File: src/rtl/dynrama_blk_alloc.sv
// dynrama_blk_alloc: bitmap block allocator serving alloc/free requests from round-robin arbitrated channels.
// Ports:
//   clk, rst_n            clock, synchronous active-low reset
//   mode                  0 = first-fit from block 0, 1 = LFSR random start block
//   req_valid/req_ready   per-channel request handshake (req_ready is a one-cycle one-hot grant)
//   req_op                per channel: 0 = alloc, 1 = free
//   req_size              per channel byte size, AWIDTH+1 bits each
//   req_addr              per channel free address, AWIDTH bits each
//   rsp_valid/rsp_ready   response handshake; rsp_ch/rsp_ok/rsp_addr held until accepted
//   free_blks             number of free blocks in the bitmap
module dynrama_blk_alloc #(
  parameter int              AWIDTH    = 32,
  parameter logic [AWIDTH-1:0] BASE_ADDR = '0,
  parameter int              BLK_SHIFT = 12,
  parameter int              NUM_BLKS  = 64,
  parameter int              NUM_CH    = 2,
  parameter logic [15:0]     LFSR_SEED = 16'hACE1
) (
  input  logic                                      clk,
  input  logic                                      rst_n,
  input  logic                                      mode,
  input  logic [NUM_CH-1:0]                         req_valid,
  output logic [NUM_CH-1:0]                         req_ready,
  input  logic [NUM_CH-1:0]                         req_op,
  input  logic [NUM_CH*(AWIDTH+1)-1:0]              req_size,
  input  logic [NUM_CH*AWIDTH-1:0]                  req_addr,
  output logic                                      rsp_valid,
  input  logic                                      rsp_ready,
  output logic [(NUM_CH > 1 ? $clog2(NUM_CH) : 1)-1:0] rsp_ch,
  output logic                                      rsp_ok,
  output logic [AWIDTH-1:0]                         rsp_addr,
  output logic [$clog2(NUM_BLKS+1)-1:0]             free_blks
);
  localparam int SW  = AWIDTH + 1;
  localparam int LW  = $clog2(NUM_BLKS);
  localparam int FW  = $clog2(NUM_BLKS + 1);
  localparam int CHW = NUM_CH > 1 ? $clog2(NUM_CH) : 1;
  localparam logic [2:0] IDLE   = 3'd0;
  localparam logic [2:0] CHECK  = 3'd1;
  localparam logic [2:0] SCAN   = 3'd2;
  localparam logic [2:0] MARK   = 3'd3;
  localparam logic [2:0] VERIFY = 3'd4;
  localparam logic [2:0] CLEAR  = 3'd5;
  localparam logic [2:0] RESP   = 3'd6;
  localparam logic [SW:0]   RND   = {{(SW+1-BLK_SHIFT){1'b0}}, {BLK_SHIFT{1'b1}}};
  localparam logic [SW-1:0] NB_M1 = SW'(NUM_BLKS - 1);

  logic [2:0]          state_q, state_d;
  logic [NUM_BLKS-1:0] map_q, map_d;
  logic [FW-1:0]       freeb_q, freeb_d;
  logic [CHW-1:0]      rr_q, rr_d, ch_q, ch_d;
  logic [15:0]         lfsr_q, lfsr_d;
  logic [SW-1:0]       nblk_q, nblk_d;
  logic [AWIDTH-1:0]   addr_q, addr_d, raddr_q, raddr_d;
  logic [LW-1:0]       p_q, p_d, rs_q, rs_d;
  logic [LW:0]         run_q, run_d, cnt_q, cnt_d;
  logic [LW+1:0]       exam_q, exam_d;
  logic                ok_q, ok_d;

  logic           found, hi;
  logic [CHW-1:0] gnt, gnt_hi, gnt_lo;
  logic           sel_op;
  logic [SW-1:0]  sel_size;
  logic [AWIDTH-1:0] sel_addr;

  // Round-robin: lowest valid channel at or above rr_q, else lowest valid overall.
  always_comb begin
    hi = 1'b0;
    gnt_hi = '0;
    gnt_lo = '0;
    for (int c = NUM_CH - 1; c >= 0; c--) begin
      if (req_valid[c]) begin
        if (CHW'(c) >= rr_q) begin
          gnt_hi = CHW'(c);
          hi = 1'b1;
        end
        gnt_lo = CHW'(c);
      end
    end
    found = |req_valid;
    gnt = hi ? gnt_hi : gnt_lo;
    sel_op = 1'b0;
    sel_size = '0;
    sel_addr = '0;
    for (int c = 0; c < NUM_CH; c++) begin
      if (CHW'(c) == gnt) begin
        sel_op = req_op[c];
        sel_size = req_size[c*SW +: SW];
        sel_addr = req_addr[c*AWIDTH +: AWIDTH];
      end
    end
  end

  logic [SW:0]   sz_rnd;
  logic [SW-1:0] nblk_w, off, idx;
  logic          verr, last, bfree;
  logic [LW-1:0] vi, mi;
  logic [LW:0]   run_n;
  logic [LW-1:0] rs_n;
  logic [LW+1:0] exam_n;

  always_comb begin
    sz_rnd = {1'b0, sel_size} + RND;
    nblk_w = SW'(sz_rnd >> BLK_SHIFT);
    off = {1'b0, addr_q} - {1'b0, BASE_ADDR};
    idx = off >> BLK_SHIFT;
    // Free is rejected for empty size, address below the region, misalignment or running past the last block.
    verr = nblk_q == '0 || addr_q < BASE_ADDR || |off[BLK_SHIFT-1:0] || idx + nblk_q > SW'(NUM_BLKS);
    vi = LW'(idx) + LW'(cnt_q);
    mi = rs_q + LW'(cnt_q);
    last = SW'(cnt_q) == nblk_q - 1'b1;
    bfree = !map_q[p_q];
    run_n = bfree ? run_q + 1'b1 : '0;
    rs_n = bfree && run_q == '0 ? p_q : rs_q;
    exam_n = exam_q + 1'b1;
  end

  always_comb begin
    state_d = state_q;
    map_d = map_q;
    freeb_d = freeb_q;
    rr_d = rr_q;
    ch_d = ch_q;
    lfsr_d = {lfsr_q[14:0], lfsr_q[15] ^ lfsr_q[13] ^ lfsr_q[12] ^ lfsr_q[10]};
    nblk_d = nblk_q;
    addr_d = addr_q;
    raddr_d = raddr_q;
    p_d = p_q;
    rs_d = rs_q;
    run_d = run_q;
    cnt_d = cnt_q;
    exam_d = exam_q;
    ok_d = ok_q;
    case (state_q)
      IDLE: if (found) begin
        ch_d = gnt;
        rr_d = gnt == CHW'(NUM_CH - 1) ? '0 : gnt + 1'b1;
        nblk_d = nblk_w;
        addr_d = sel_addr;
        p_d = mode ? lfsr_q[LW-1:0] : '0;
        run_d = '0;
        exam_d = '0;
        cnt_d = '0;
        ok_d = 1'b0;
        raddr_d = '0;
        state_d = sel_op ? VERIFY : CHECK;
      end
      CHECK: state_d = nblk_q == '0 || nblk_q > SW'(freeb_q) ? RESP : SCAN;
      SCAN: begin
        if (SW'(run_n) == nblk_q) begin
          rs_d = rs_n;
          cnt_d = '0;
          state_d = MARK;
        end else if (SW'(exam_n) >= nblk_q + NB_M1) begin
          state_d = RESP;
        end else begin
          // Leaving the last block drops the run so a run never spans the wrap.
          run_d = p_q == LW'(NUM_BLKS - 1) ? '0 : run_n;
          rs_d = rs_n;
          p_d = p_q + 1'b1;
          exam_d = exam_n;
        end
      end
      MARK: begin
        map_d[mi] = 1'b1;
        freeb_d = freeb_q - 1'b1;
        cnt_d = cnt_q + 1'b1;
        if (last) begin
          ok_d = 1'b1;
          raddr_d = BASE_ADDR + (AWIDTH'(rs_q) << BLK_SHIFT);
          state_d = RESP;
        end
      end
      VERIFY: begin
        if (verr || !map_q[vi]) state_d = RESP;
        else if (last) begin
          cnt_d = '0;
          state_d = CLEAR;
        end else cnt_d = cnt_q + 1'b1;
      end
      CLEAR: begin
        map_d[vi] = 1'b0;
        freeb_d = freeb_q + 1'b1;
        cnt_d = cnt_q + 1'b1;
        if (last) begin
          ok_d = 1'b1;
          state_d = RESP;
        end
      end
      RESP: state_d = rsp_ready ? IDLE : RESP;
      default: state_d = IDLE;
    endcase
  end

  always_ff @(posedge clk) begin
    if (!rst_n) begin
      state_q <= IDLE;
      map_q <= '0;
      freeb_q <= FW'(NUM_BLKS);
      rr_q <= '0;
      ch_q <= '0;
      lfsr_q <= LFSR_SEED;
      nblk_q <= '0;
      addr_q <= '0;
      raddr_q <= '0;
      p_q <= '0;
      rs_q <= '0;
      run_q <= '0;
      cnt_q <= '0;
      exam_q <= '0;
      ok_q <= 1'b0;
    end else begin
      state_q <= state_d;
      map_q <= map_d;
      freeb_q <= freeb_d;
      rr_q <= rr_d;
      ch_q <= ch_d;
      lfsr_q <= lfsr_d;
      nblk_q <= nblk_d;
      addr_q <= addr_d;
      raddr_q <= raddr_d;
      p_q <= p_d;
      rs_q <= rs_d;
      run_q <= run_d;
      cnt_q <= cnt_d;
      exam_q <= exam_d;
      ok_q <= ok_d;
    end
  end

  assign req_ready = state_q == IDLE && found && rst_n ? NUM_CH'(1) << gnt : '0;
  assign rsp_valid = state_q == RESP;
  assign rsp_ch = ch_q;
  assign rsp_ok = ok_q;
  assign rsp_addr = raddr_q;
  assign free_blks = freeb_q;
endmodule

File: config.mk
export PLATFORM = asap7
export DESIGN_NAME = dynrama_blk_alloc
export DESIGN_NICKNAME = d
export VERILOG_FILES = /design/src/rtl/dynrama_blk_alloc.sv
export SDC_FILE = /design/constraint.sdc
export NUM_CORES = 1
export LEC_CHECK = 0
export BUFFER_PORTS_ARGS = -buffer_cell BUFx2_ASAP7_75t_R
export CAP_MARGIN = 30
export CELL_PAD_IN_SITES_DETAIL_PLACEMENT = 1
export CELL_PAD_IN_SITES_GLOBAL_PLACEMENT = 1
export CORE_MARGIN = 1
export CORE_UTILIZATION = 45
export CORNER = TC
export DETAILED_ROUTE_END_ITERATION = 8
export PLACE_DENSITY = 0.78
export SLEW_MARGIN = 10
export SYNTH_ARGS = -nofsm -noshare
export SYNTH_HDL_FRONTEND = slang
export SYNTH_SLANG_ARGS = --single-unit
File: constraint.sdc
# times in ps, capacitances in fF
create_clock -name clk -period 830 [get_ports clk]
set_input_delay 124.5 -clock clk [delete_from_list [all_inputs] [get_ports clk]]
set_output_delay 124.5 -clock clk [all_outputs]
set_load 2 [all_outputs]
==> impl_metrics.tcl, run 1 <==
set metrics [dict create \
    dp_hpwl_um 4289 \
    required_ps 905 \
    cts_tree "done" \
    r2r_slack_ps 136 \
    cts_buffers 17 \
    seqPwrFrac 0.278 \
    grt_max_degree 95 \
    p_comb_frac 0.544 \
    p_sw_frac 0.4280 \
    track_usage 0.1213 \
    postSynthAreaPerCell_um2 0.1184 \
    drtIter0Drc 500 \
    p_total_mw 1.653 \
    skew_ps 11.23 \
    synth_cell_types 47 \
    reg2reg_depth 15 \
    finalNonFillerCells 2005 \
    gp_congestion 0.6191 \
    final_nets 1983 \
    async_flop_share 0 \
    place_inst 1972 \
    critical-path-max-stage-delay_ps 95 \
    synth_top_cells_by_count "DFFHQNx1, AO21x1, NAND2x1" \
    clock-sinks 187 \
    vias 17122 \
    critPathMaxFanout 31 \
    drcViolationCount 0 \
    globalRouteOverflowTotal 0 \
    grt_pass1_vias 15763 \
    netlist.area_leader.share 0.2588 \
    rsz0062_at_grt "no" \
    slew_violations 0 \
    ys_top_cells_by_area "DFFHQNx1, AO21x1, NAND2x1, OA211x2, OA21x2" \
    worstHoldStart "lfsr_q[7]$_SDFF_PN1_" \
    crit_arrival_ps 769 \
    path_class "flop to flop" \
    ys_warn_count 1 \
    ys_seq_area_frac 0.2588 \
    wl_per_cell_um 2.853 \
    max_freq_ghz 1.440 \
    clock_latency_ps 87 \
    post-route-min-period_ps 694.2 \
    min_delay_path_depth 1 \
    drt-total-wl_um 5721 \
    hold_violations 0 \
    slew-limit-headroom 0.2925 \
    min_to "lfsr_q[8]$_SDFF_PN0_" \
    ant_nets 0 \
    ys_seq_elements 187 \
    tns_ps 0 \
    synth_flop_cell "DFFHQNx1" \
    crit_slowest_cell "DFFHQNx1" \
    pwr_density_cell_nw_per_um2 7343 \
    cts_max_level 4 \
    start_kind "flop" \
    ios 182 \
    root_buffer "BUFx8" \
    p_switching_uw 707.5 \
    timing.rr.start "cnt_q[0]$_SDFFE_PN0P_" \
    die_y_um 23.64 \
    cts_setup_buffers 0 \
    n_antenna_cell 0 \
    vdd_ir_drop_max_mv 3.669 \
    grt_pass1_wl_um 8589 \
    setup_viol 0 \
    dieArea_um2 558.7 \
    p_leak_nw 203.8 \
    syn2layout_area_growth_pct 6.872 \
    status "complete, no violations" \
    vias_per_cell 8.540 \
    synth_most_common_cell "DFFHQNx1" \
    die_x_um 23.64 \
    hold_path_class "flop to flop" \
    intPower_uw 945.6 \
    clk_pin_slew_ps 15 \
    rows 79 \
    drtPass1Iterations 4 \
    synthesis.area_um2 210.7 \
    yosysTopAreaCell "DFFHQNx1" \
    port_buffers 155 \
    fillerInstances 3110 \
    synth_cells 1779 \
    clockBufferDepth 2 \
    cts_resized 0 \
    final_core_util 0.4887 \
    crit_chain "NOR2x1 > FAx1 > FAx1 > BUFx3 > NAND2x1 > OR3x1 > AND4x1 > NAND2x1 > AO222x2 > AO221x1 > OA211x2 > AND4x1 > AOI21x1 > NOR2x1 > AO33x2" \
    r2r-end "cnt_q[4]$_SDFFE_PN0P_" \
    holdBufCountCts 0 \
    start_util 0.4573 \
    core_area_um2 460.7 \
    fin_crit_sh 0.8364 \
    tightest_slew_ps 226.4 \
    clkPwrFrac 0.178 \
    end_kind "flop" \
    maxCapViolations 0 \
    drive_gt1_frac 0.3736 \
]
==> registers in the layout, indices dropped and copies added, names as in the netlist <==
| name | count |
|---|---|
| free_blks | 7 |
| rs_q | 6 |
| rsp_addr | 6 |
| p_q | 6 |
| state_q | 3 |
| rsp_ch | 1 |
| addr_q | 32 |
| map_q | 64 |
| lfsr_q | 16 |
| exam_q | 8 |
| rr_q | 1 |
| run_q | 7 |
| rsp_ok | 1 |
| nblk_q | 22 |
| cnt_q | 7 |
==> power groups by stage <==
stage	clock [mW]	sequential [mW]	combinational, mW
CTS	0.297	0.458	0.891
detailed placement	0	0.467	0.888
finish	0.295	0.459	0.900
global route	0.306	0.463	0.933
global placement	0	0.466	0.878
floorplan	0	0.402	0.873
==> final cells by class <==
cell class	instances	area [um^2]	area share
well taps	158	4.607	0.02046
multi-input cells	1331	139.5	0.6194
inverters	107	4.724	0.02098
clock inverters	14	2.683	0.01191
clock buffers	18	5.745	0.02551
tie cells	26	1.137	0.005051
repair buffers	164	12.28	0.05452
flip-flops and latches	187	54.53	0.2422
==> layout by cell type (no fill, tap or decap), types with 7 or more instances in the layout <==
| cell | Yosys | layout |
|---|---|---|
| XOR2x2 | 40 | 40 |
| OA211x2 | 101 | 101 |
| AOI21x1 | 23 | 23 |
| AO221x1 | 12 | 12 |
| XNOR2x2 | 58 | 58 |
| NAND2x1 | 139 | 139 |
| OR2x2 | 32 | 32 |
| AO33x2 | 8 | 8 |
| OR4x1 | 42 | 42 |
| OA22x2 | 13 | 13 |
| AND2x2 | 104 | 104 |
| OR3x1 | 77 | 77 |
| DFFHQNx1 | 187 | 187 |
| AND4x1 | 35 | 35 |
| NOR2x1 | 111 | 111 |
| AO32x1 | 13 | 13 |
| AND3x1 | 109 | 109 |
| OA21x2 | 109 | 109 |
| BUFx2 | 137 | 154 |
| BUFx16f | 0 | 16 |
| INVx1 | 106 | 105 |
| AND5x1 | 9 | 9 |
| MAJx2 | 12 | 12 |
| BUFx3 | 10 | 7 |
| FAx1 | 11 | 11 |
| TIELOx1 | 1 | 26 |
| AO22x1 | 12 | 12 |
| AO21x1 | 185 | 184 |
| OAI21x1 | 30 | 30 |
==> layer usage <==
| layer | up-vias | global-route usage | part of all wire | routed length, um |
|---|---|---|---|---|
| M1 | 6336 | - | - | - |
| M2 | 9563 | 0.2904 | 0.40 | 2277 |
| M3 | 1117 | 0.2320 | 0.46 | 2654 |
| M4 | 104 | 0.04548 | 0.12 | 670 |
| M5 | 2 | 0.02501 | 0.020 | 117 |
| M6 | 0 | 0 | 0.00017 | 1 |
| M7 | - | 0 | 0 | 0 |
==> cell families after synthesis <==
| kind of cell | synth area share |
|---|---|
| AOI/OAI and AO/OA | 0.2764 |
| xor gates and xnor gates | 0.07626 |
| adders and majority gates | 0.01813 |
| buffers and inverters | 0.07910 |
| DFF | 0.2588 |
| other | 0.0002076 |
| and+or+nand+nor | 0.2911 |
==> worst max path at each step <==
stage,depth (start not counted),slack [ps],endpoint,start
after CTS,14,140,cnt_q[4]$_SDFFE_PN0P_,cnt_q[0]$_SDFFE_PN0P_
after detailed placement,14,146,cnt_q[5]$_SDFFE_PN0P_,cnt_q[0]$_SDFFE_PN0P_
final,15,136,cnt_q[4]$_SDFFE_PN0P_,cnt_q[0]$_SDFFE_PN0P_
after global routing,14,108,cnt_q[6]$_SDFFE_PN0P_,cnt_q[0]$_SDFFE_PN0P_
after global placement,14,160,cnt_q[6]$_SDFFE_PN0P_,cnt_q[0]$_SDFFE_PN0P_
after floorplan,15,194,cnt_q[1]$_SDFFE_PN0P_,cnt_q[0]$_SDFFE_PN0P_
==> worst max-delay path, delay by kind of cell (launching register included) <==
kind	cells	cell delay, ps
buf+inv	1	51
compound gates	5	194
fa+ha+maj	2	98
flops	1	95
simple gates	7	237
==> through the flow <==
stage | hold WS [ps] | setup WS (ps) | cell area (um^2)
2_1_floorplan | 45.68 | 193.5 | 211.8
3_3_place_gp | 46.17 | 160.3 | 216.6
3_5_place_dp | 47.09 | 146.3 | 216.6
4_1_cts | 46.87 | 139.7 | 225.0
5_1_grt | 46.43 | 107.9 | 225.2
6_report | 45.56 | 135.8 | 225.2
Note: power is estimated with default switching activity, not from simulation.
==> inputs of run 2 (changes only) <==
--- a/config.mk
+++ b/config.mk
@@ -10,10 +10,10 @@
 export CELL_PAD_IN_SITES_DETAIL_PLACEMENT = 1
 export CELL_PAD_IN_SITES_GLOBAL_PLACEMENT = 1
 export CORE_MARGIN = 1
-export CORE_UTILIZATION = 45
+export CORE_UTILIZATION = 42
 export CORNER = TC
 export DETAILED_ROUTE_END_ITERATION = 8
-export PLACE_DENSITY = 0.78
+export PLACE_DENSITY = 0.77
 export SLEW_MARGIN = 10
 export SYNTH_ARGS = -nofsm -noshare
 export SYNTH_HDL_FRONTEND = slang
==> constraint.sdc (replaced) <==
# times in ps, capacitances in fF
create_clock -name clk -period 620 [get_ports clk]
set_input_delay 93 -clock clk [delete_from_list [all_inputs] [get_ports clk]]
set_output_delay 93 -clock clk [all_outputs]
set_load 2 [all_outputs]
==> run 2 against run 1 <==
Effect of this change:
- clock power up 46%
- sequential power up 27%
- cell count up 2.0%
- combinational power up 42%
- clock skew down 2.3 ps
- cell area up 2.1%
- worst setup slack worse by 120 ps
- utilization down 2.4 points
- first-iteration DRC count down 12%
- non-clock buffer count up 34
==> impl_metrics.tcl, run 2 (same netlist as run 1, synthesis figures left out) <==
set metrics [dict create \
    status "complete, no violations" \
    tightest_slew_ps 221.7 \
    r2r_slack_ps 15 \
    cts_buffers 17 \
    critPathMaxFanout 22 \
    skew_ps 8.969 \
    syn2layout_area_growth_pct 9.080 \
    crit_slowest_cell "DFFHQNx1" \
    rows 82 \
    p_leak_nw 210.9 \
    cts_tree "done" \
    pwr_density_cell_nw_per_um2 9976 \
    crit_arrival_ps 678 \
    globalRouteOverflowTotal 0 \
    drtPass1Iterations 4 \
    vias_per_cell 8.316 \
    largestRegisters "map_q: 64 flops, addr_q: 32 flops, nblk_q: 22 flops" \
    n_antenna_cell 0 \
    hold_violations 0 \
    required_ps 693 \
    start_util 0.4257 \
    crit_chain "INVx2 > FAx1 > FAx1 > BUFx3 > BUFx6f > NAND2x1 > BUFx3 > OA21x2 > OA21x2 > OAI21x1 > AO32x1 > AO21x1 > OA211x2 > AND4x1 > AOI21x1 > NOR2x1 > AO33x2" \
    maxCapViolations 0 \
    crit_buf_inv 4 \
    root_buffer "BUFx8" \
    path_delay_family "compound AO/OA/AOI/OAI gates" \
    cts_max_level 4 \
    ios 182 \
    vdd_ir_drop_max_mv 3.296 \
    die_y_um 24.40 \
    end_kind "flop" \
    path_class "flop to flop" \
    drt-total-wl_um 5808 \
    die_x_um 24.40 \
    rsz0062_at_grt "no" \
    final_common_cell "DFFHQNx1" \
    track_usage 0.1169 \
    start_kind "flop" \
    clk_pin_slew_ps 16 \
    ant_nets 0 \
    largest-register "map_q" \
    critical-path-max-stage-delay_ps 68 \
    dieArea_um2 595.2 \
    vias 17014 \
    setup_viol 0 \
    port_buffers 155 \
    drtIter0Drc 439 \
    final_nets 2018 \
    drive_gt1_frac 0.3852 \
    dp_hpwl_um 4411 \
    drcViolationCount 0 \
    slew-limit-headroom 0.3072 \
    fin_crit_sh 0.9761 \
    final_core_util 0.4643 \
    grt_pass1_vias 15597 \
    core_area_um2 495.0 \
    clock-sinks 187 \
    wl_per_cell_um 2.839 \
    gp_congestion 0.6347 \
    grt_max_degree 95 \
    hold_path_class "flop to flop" \
    max_freq_ghz 1.652 \
    grt_pass1_wl_um 8695 \
    post-route-min-period_ps 605.2 \
    clockBufferDepth 2 \
    p_total_mw 2.293 \
    largest_reg_flops 64 \
    clock_latency_ps 84 \
    layout_common_cells "DFFHQNx1, AO21x1, BUFx2" \
    slew_violations 0 \
]
## run 2: cell count changes in the layout (fill, tap and decap cells not counted), moves of 3 or more
cell,delta
BUFx3,+30
INVx3,-3
BUFx6f,+4
INVx6,-3
## run 2: cell type report
cell class                 count  area (um^2)
inverter                     107        4.753
clock buffer                  20        6.619
sequential                   187        54.53
timing repair buffer         198        15.48
clock inverter                12        2.945
multi-input combinational   1332        139.6
tie                           26        1.137
fill                        3230        265.2
tap                          164        4.782
## run 2: path summary, 6_finish.rpt
path / endpoint / cells past startpoint / start
worst max-delay path: cnt_q[6]$_SDFFE_PN0P_ / 17 / addr_q[13]$_SDFFE_PN0P_
worst min-delay path: lfsr_q[15]$_SDFF_PN1_ / 1 / lfsr_q[14]$_SDFF_PN0_
worst max register to register: cnt_q[6]$_SDFFE_PN0P_ / 17 / addr_q[13]$_SDFFE_PN0P_
worst min register to register: lfsr_q[15]$_SDFF_PN1_ / 1 / lfsr_q[14]$_SDFF_PN0_
## run 2: through the flow
step	setup slack [ps]	hold slack [ps]	setup TNS, ps	cell area (um^2)	std cells
2_1_floorplan	0.05934	45.68	0	211.9	1804
3_3_place_gp	9.489	46.14	0	219.6	2008
3_5_place_dp	-5.749	46.40	-26.35	219.6	2008
4_1_cts	0.5841	43.83	0	229.3	2041
5_1_grt	2.653	44.94	0	229.8	2046
6_report	14.84	42.37	0	229.8	2046
## run 2: where the power goes
group | internal, mW | total (mW) | switching (mW)
logic | 0.605 | 1.28 | 0.675
registers | 0.472 | 0.582 | 0.110
clock network | 0.249 | 0.431 | 0.182
## run 2: timing repair
| action | in CTS | in global routing |
|---|---|---|
| pin swaps | 2 | 3 |
| cloned | 1 | 0 |
| hold buffers | 0 | 0 |
| resized for setup | 1 | 2 |
| endpoints found under the setup margin | 6 | 8 |
| setup buffers | 0 | 5 |
## run 2: routing by layer
metal  vias up  track usage  share of wire  routed length (um)
M1        6408            -              -                   -
M2        9361       0.2810           0.40                2325
M3        1136       0.2198           0.46                2657
M4         109      0.04485           0.12                 689
M5           0      0.02687          0.024                 137
M6           0            0              0                   0
M7           -            0              0                   0
==> inputs of run 3 (changes only) <==
--- a/config.mk
+++ b/config.mk
@@ -10,10 +10,10 @@
 export CELL_PAD_IN_SITES_DETAIL_PLACEMENT = 1
 export CELL_PAD_IN_SITES_GLOBAL_PLACEMENT = 1
 export CORE_MARGIN = 1
-export CORE_UTILIZATION = 42
+export CORE_UTILIZATION = 45
 export CORNER = TC
 export DETAILED_ROUTE_END_ITERATION = 8
-export PLACE_DENSITY = 0.77
+export PLACE_DENSITY = 0.78
 export SLEW_MARGIN = 10
 export SYNTH_ARGS = -nofsm -noshare
 export SYNTH_HDL_FRONTEND = slang
==> constraint.sdc (replaced) <==
# times in ps, capacitances in fF
create_clock -name clk -period 770 [get_ports clk]
set_input_delay 115.5 -clock clk [delete_from_list [all_inputs] [get_ports clk]]
set_output_delay 115.5 -clock clk [all_outputs]
set_load 2 [all_outputs]
==> run 3 against run 2 <==
Effect of this change:
- utilization rose by 2.8 points
- die area fell by 6.1%
- total power fell by 21%
- largest cell class unchanged
- register-to-register slack improved by 68 ps
- first-iteration DRC count rose by 9.6%
- sequential share of layout area rose by 0.32 points
- clock skew rose by 0.052 ps
- sequential cell count did not move
- largest power group unchanged
- critical endpoint is now cnt_q[3]$_SDFFE_PN0P_
- count of clock-buffer cells in the layout rose by 3
- fmax fell by 12%
- highest routed layer unchanged
==> impl_metrics.tcl, run 3 (same netlist as run 1, synthesis figures left out) <==
set metrics [dict create \
    final_common_cell "DFFHQNx1" \
    globalRouteOverflowTotal 0 \
    largest-register "map_q" \
    slew-limit-headroom 0.2176 \
    clock-sinks 187 \
    m2Wirelength_um 2241 \
    cts_max_level 4 \
    reg2reg_depth 14 \
    rsz0062_at_grt "no" \
    ios 182 \
    drtIter0Drc 481 \
    clk_pin_slew_ps 16 \
    cts_tree "done" \
    p_leak_nw 206.1 \
    start_kind "flop" \
    syn2layout_area_growth_pct 7.620 \
    fillerInstances 3163 \
    dieArea_um2 558.7 \
    pre_cts_ws_ps 103.0 \
    holdBufCountCts 0 \
    track_usage 0.1205 \
    cts_setup_buffers 0 \
    hold_violations 0 \
    max_freq_ghz 1.454 \
    n_antenna_cell 0 \
    vdd_ir_drop_max_mv 4.433 \
    ant_nets 0 \
    setup_ws_ps 82.34 \
    setup_viol 0 \
    final_nets 1988 \
    end_kind "flop" \
    final-seq-area_um2 54.53 \
    maxCapViolations 0 \
    wl_per_cell_um 2.834 \
    drtPass1Iterations 4 \
    cts_buffers 17 \
    r2r_slack_ps 82 \
    grt_max_degree 95 \
    dp_hpwl_um 4284 \
    die_x_um 23.64 \
    drcViolationCount 0 \
    skew_ps 9.021 \
    path_class "flop to flop" \
    clockBufferDepth 2 \
    wl_m3_um 2674 \
    port_buffers 155 \
    tightest_slew_ps 250.4 \
    root_buffer "BUFx8" \
    start_util 0.4573 \
    vias 16905 \
    multi_input_area_um2 139.5 \
    gp_congestion 0.6187 \
    clock_latency_ps 84 \
    grt_pass1_wl_um 8570 \
    drt-total-wl_um 5697 \
    drive_gt1_frac 0.3753 \
    wl_m4_um 690 \
    status "complete, no violations" \
    largestRegisters "map_q: 64 flops, addr_q: 32 flops, nblk_q: 22 flops" \
    fin_crit_sh 0.8931 \
    crit_arrival_ps 761 \
    min_delay_path_depth 1 \
    core_area_um2 460.7 \
    vias_per_cell 8.410 \
    required_ps 843 \
    post-route-min-period_ps 687.7 \
    die_y_um 23.64 \
    cts_resized 0 \
    tns_ps 0 \
    layout_common_cells "DFFHQNx1, AO21x1, BUFx2" \
    largest_reg_flops 64 \
    hold_path_class "flop to flop" \
    rows 79 \
    pwr_density_cell_nw_per_um2 7993 \
    p_total_mw 1.812 \
    critPathMaxFanout 21 \
    grt_pass1_vias 15569 \
    slew_violations 0 \
]
-- run 3: layout make-up --
type                    instances  area share
multi-input cells            1331      0.6151
tie cells                      26    0.005016
inverters                     107     0.02083
clock inverters                 9     0.01042
repair buffers                169     0.05633
well taps                     158     0.02032
clock buffers                  23     0.03151
flip-flops and latches        187      0.2405
-- run 3: routing by layer --
metal  global-route usage  up-vias  part of all wire
M7                      0        -                 0
M6                      0        0                 0
M5                0.02084        0             0.016
M4                0.04021       83              0.12
M3                 0.2350     1054              0.47
M2                 0.2910     9421              0.39
M1                      -     6347                 -
-- run 3: power breakdown --
group	switching [mW]	leakage (nW)	internal (mW)
Clock	0.138	12.9	0.209
Combinational	0.517	152	0.467
Sequential	0.101	41.5	0.380
-- run 3: critical path: stages, from the launching register on --
cell      delay [ps]
DFFHQNx1          72
INVx1             39
FAx1              42
FAx1              76
INVx1             91
NAND2x1           19
AO32x1            34
OR4x1             38
AO222x2           44
AO221x1           31
OA211x2           33
AND4x1            26
AOI21x1           39
NOR2x1            37
AO33x2            49
-- run 3: worst paths after layout --
path,start,endpoint
worst min-delay path,lfsr_q[11]$_SDFF_PN1_,lfsr_q[12]$_SDFF_PN0_
worst min register to register,lfsr_q[11]$_SDFF_PN1_,lfsr_q[12]$_SDFF_PN0_
worst max register to register,cnt_q[1]$_SDFFE_PN0P_,cnt_q[3]$_SDFFE_PN0P_
worst max-delay path,cnt_q[1]$_SDFFE_PN0P_,cnt_q[3]$_SDFFE_PN0P_
-- run 3: per-stage QoR --
stage                     hold slack [ps]    util  std cells  area, um^2
after floorplan                     45.68       -       1804       211.8
after global placement              46.30  0.4712       1977       217.1
after detailed placement            46.54  0.4712       1977       217.1
after CTS                           44.61  0.4918       2009       226.6
after global routing                45.31  0.4921       2010       226.7
final                               44.97  0.4921       2010       226.7
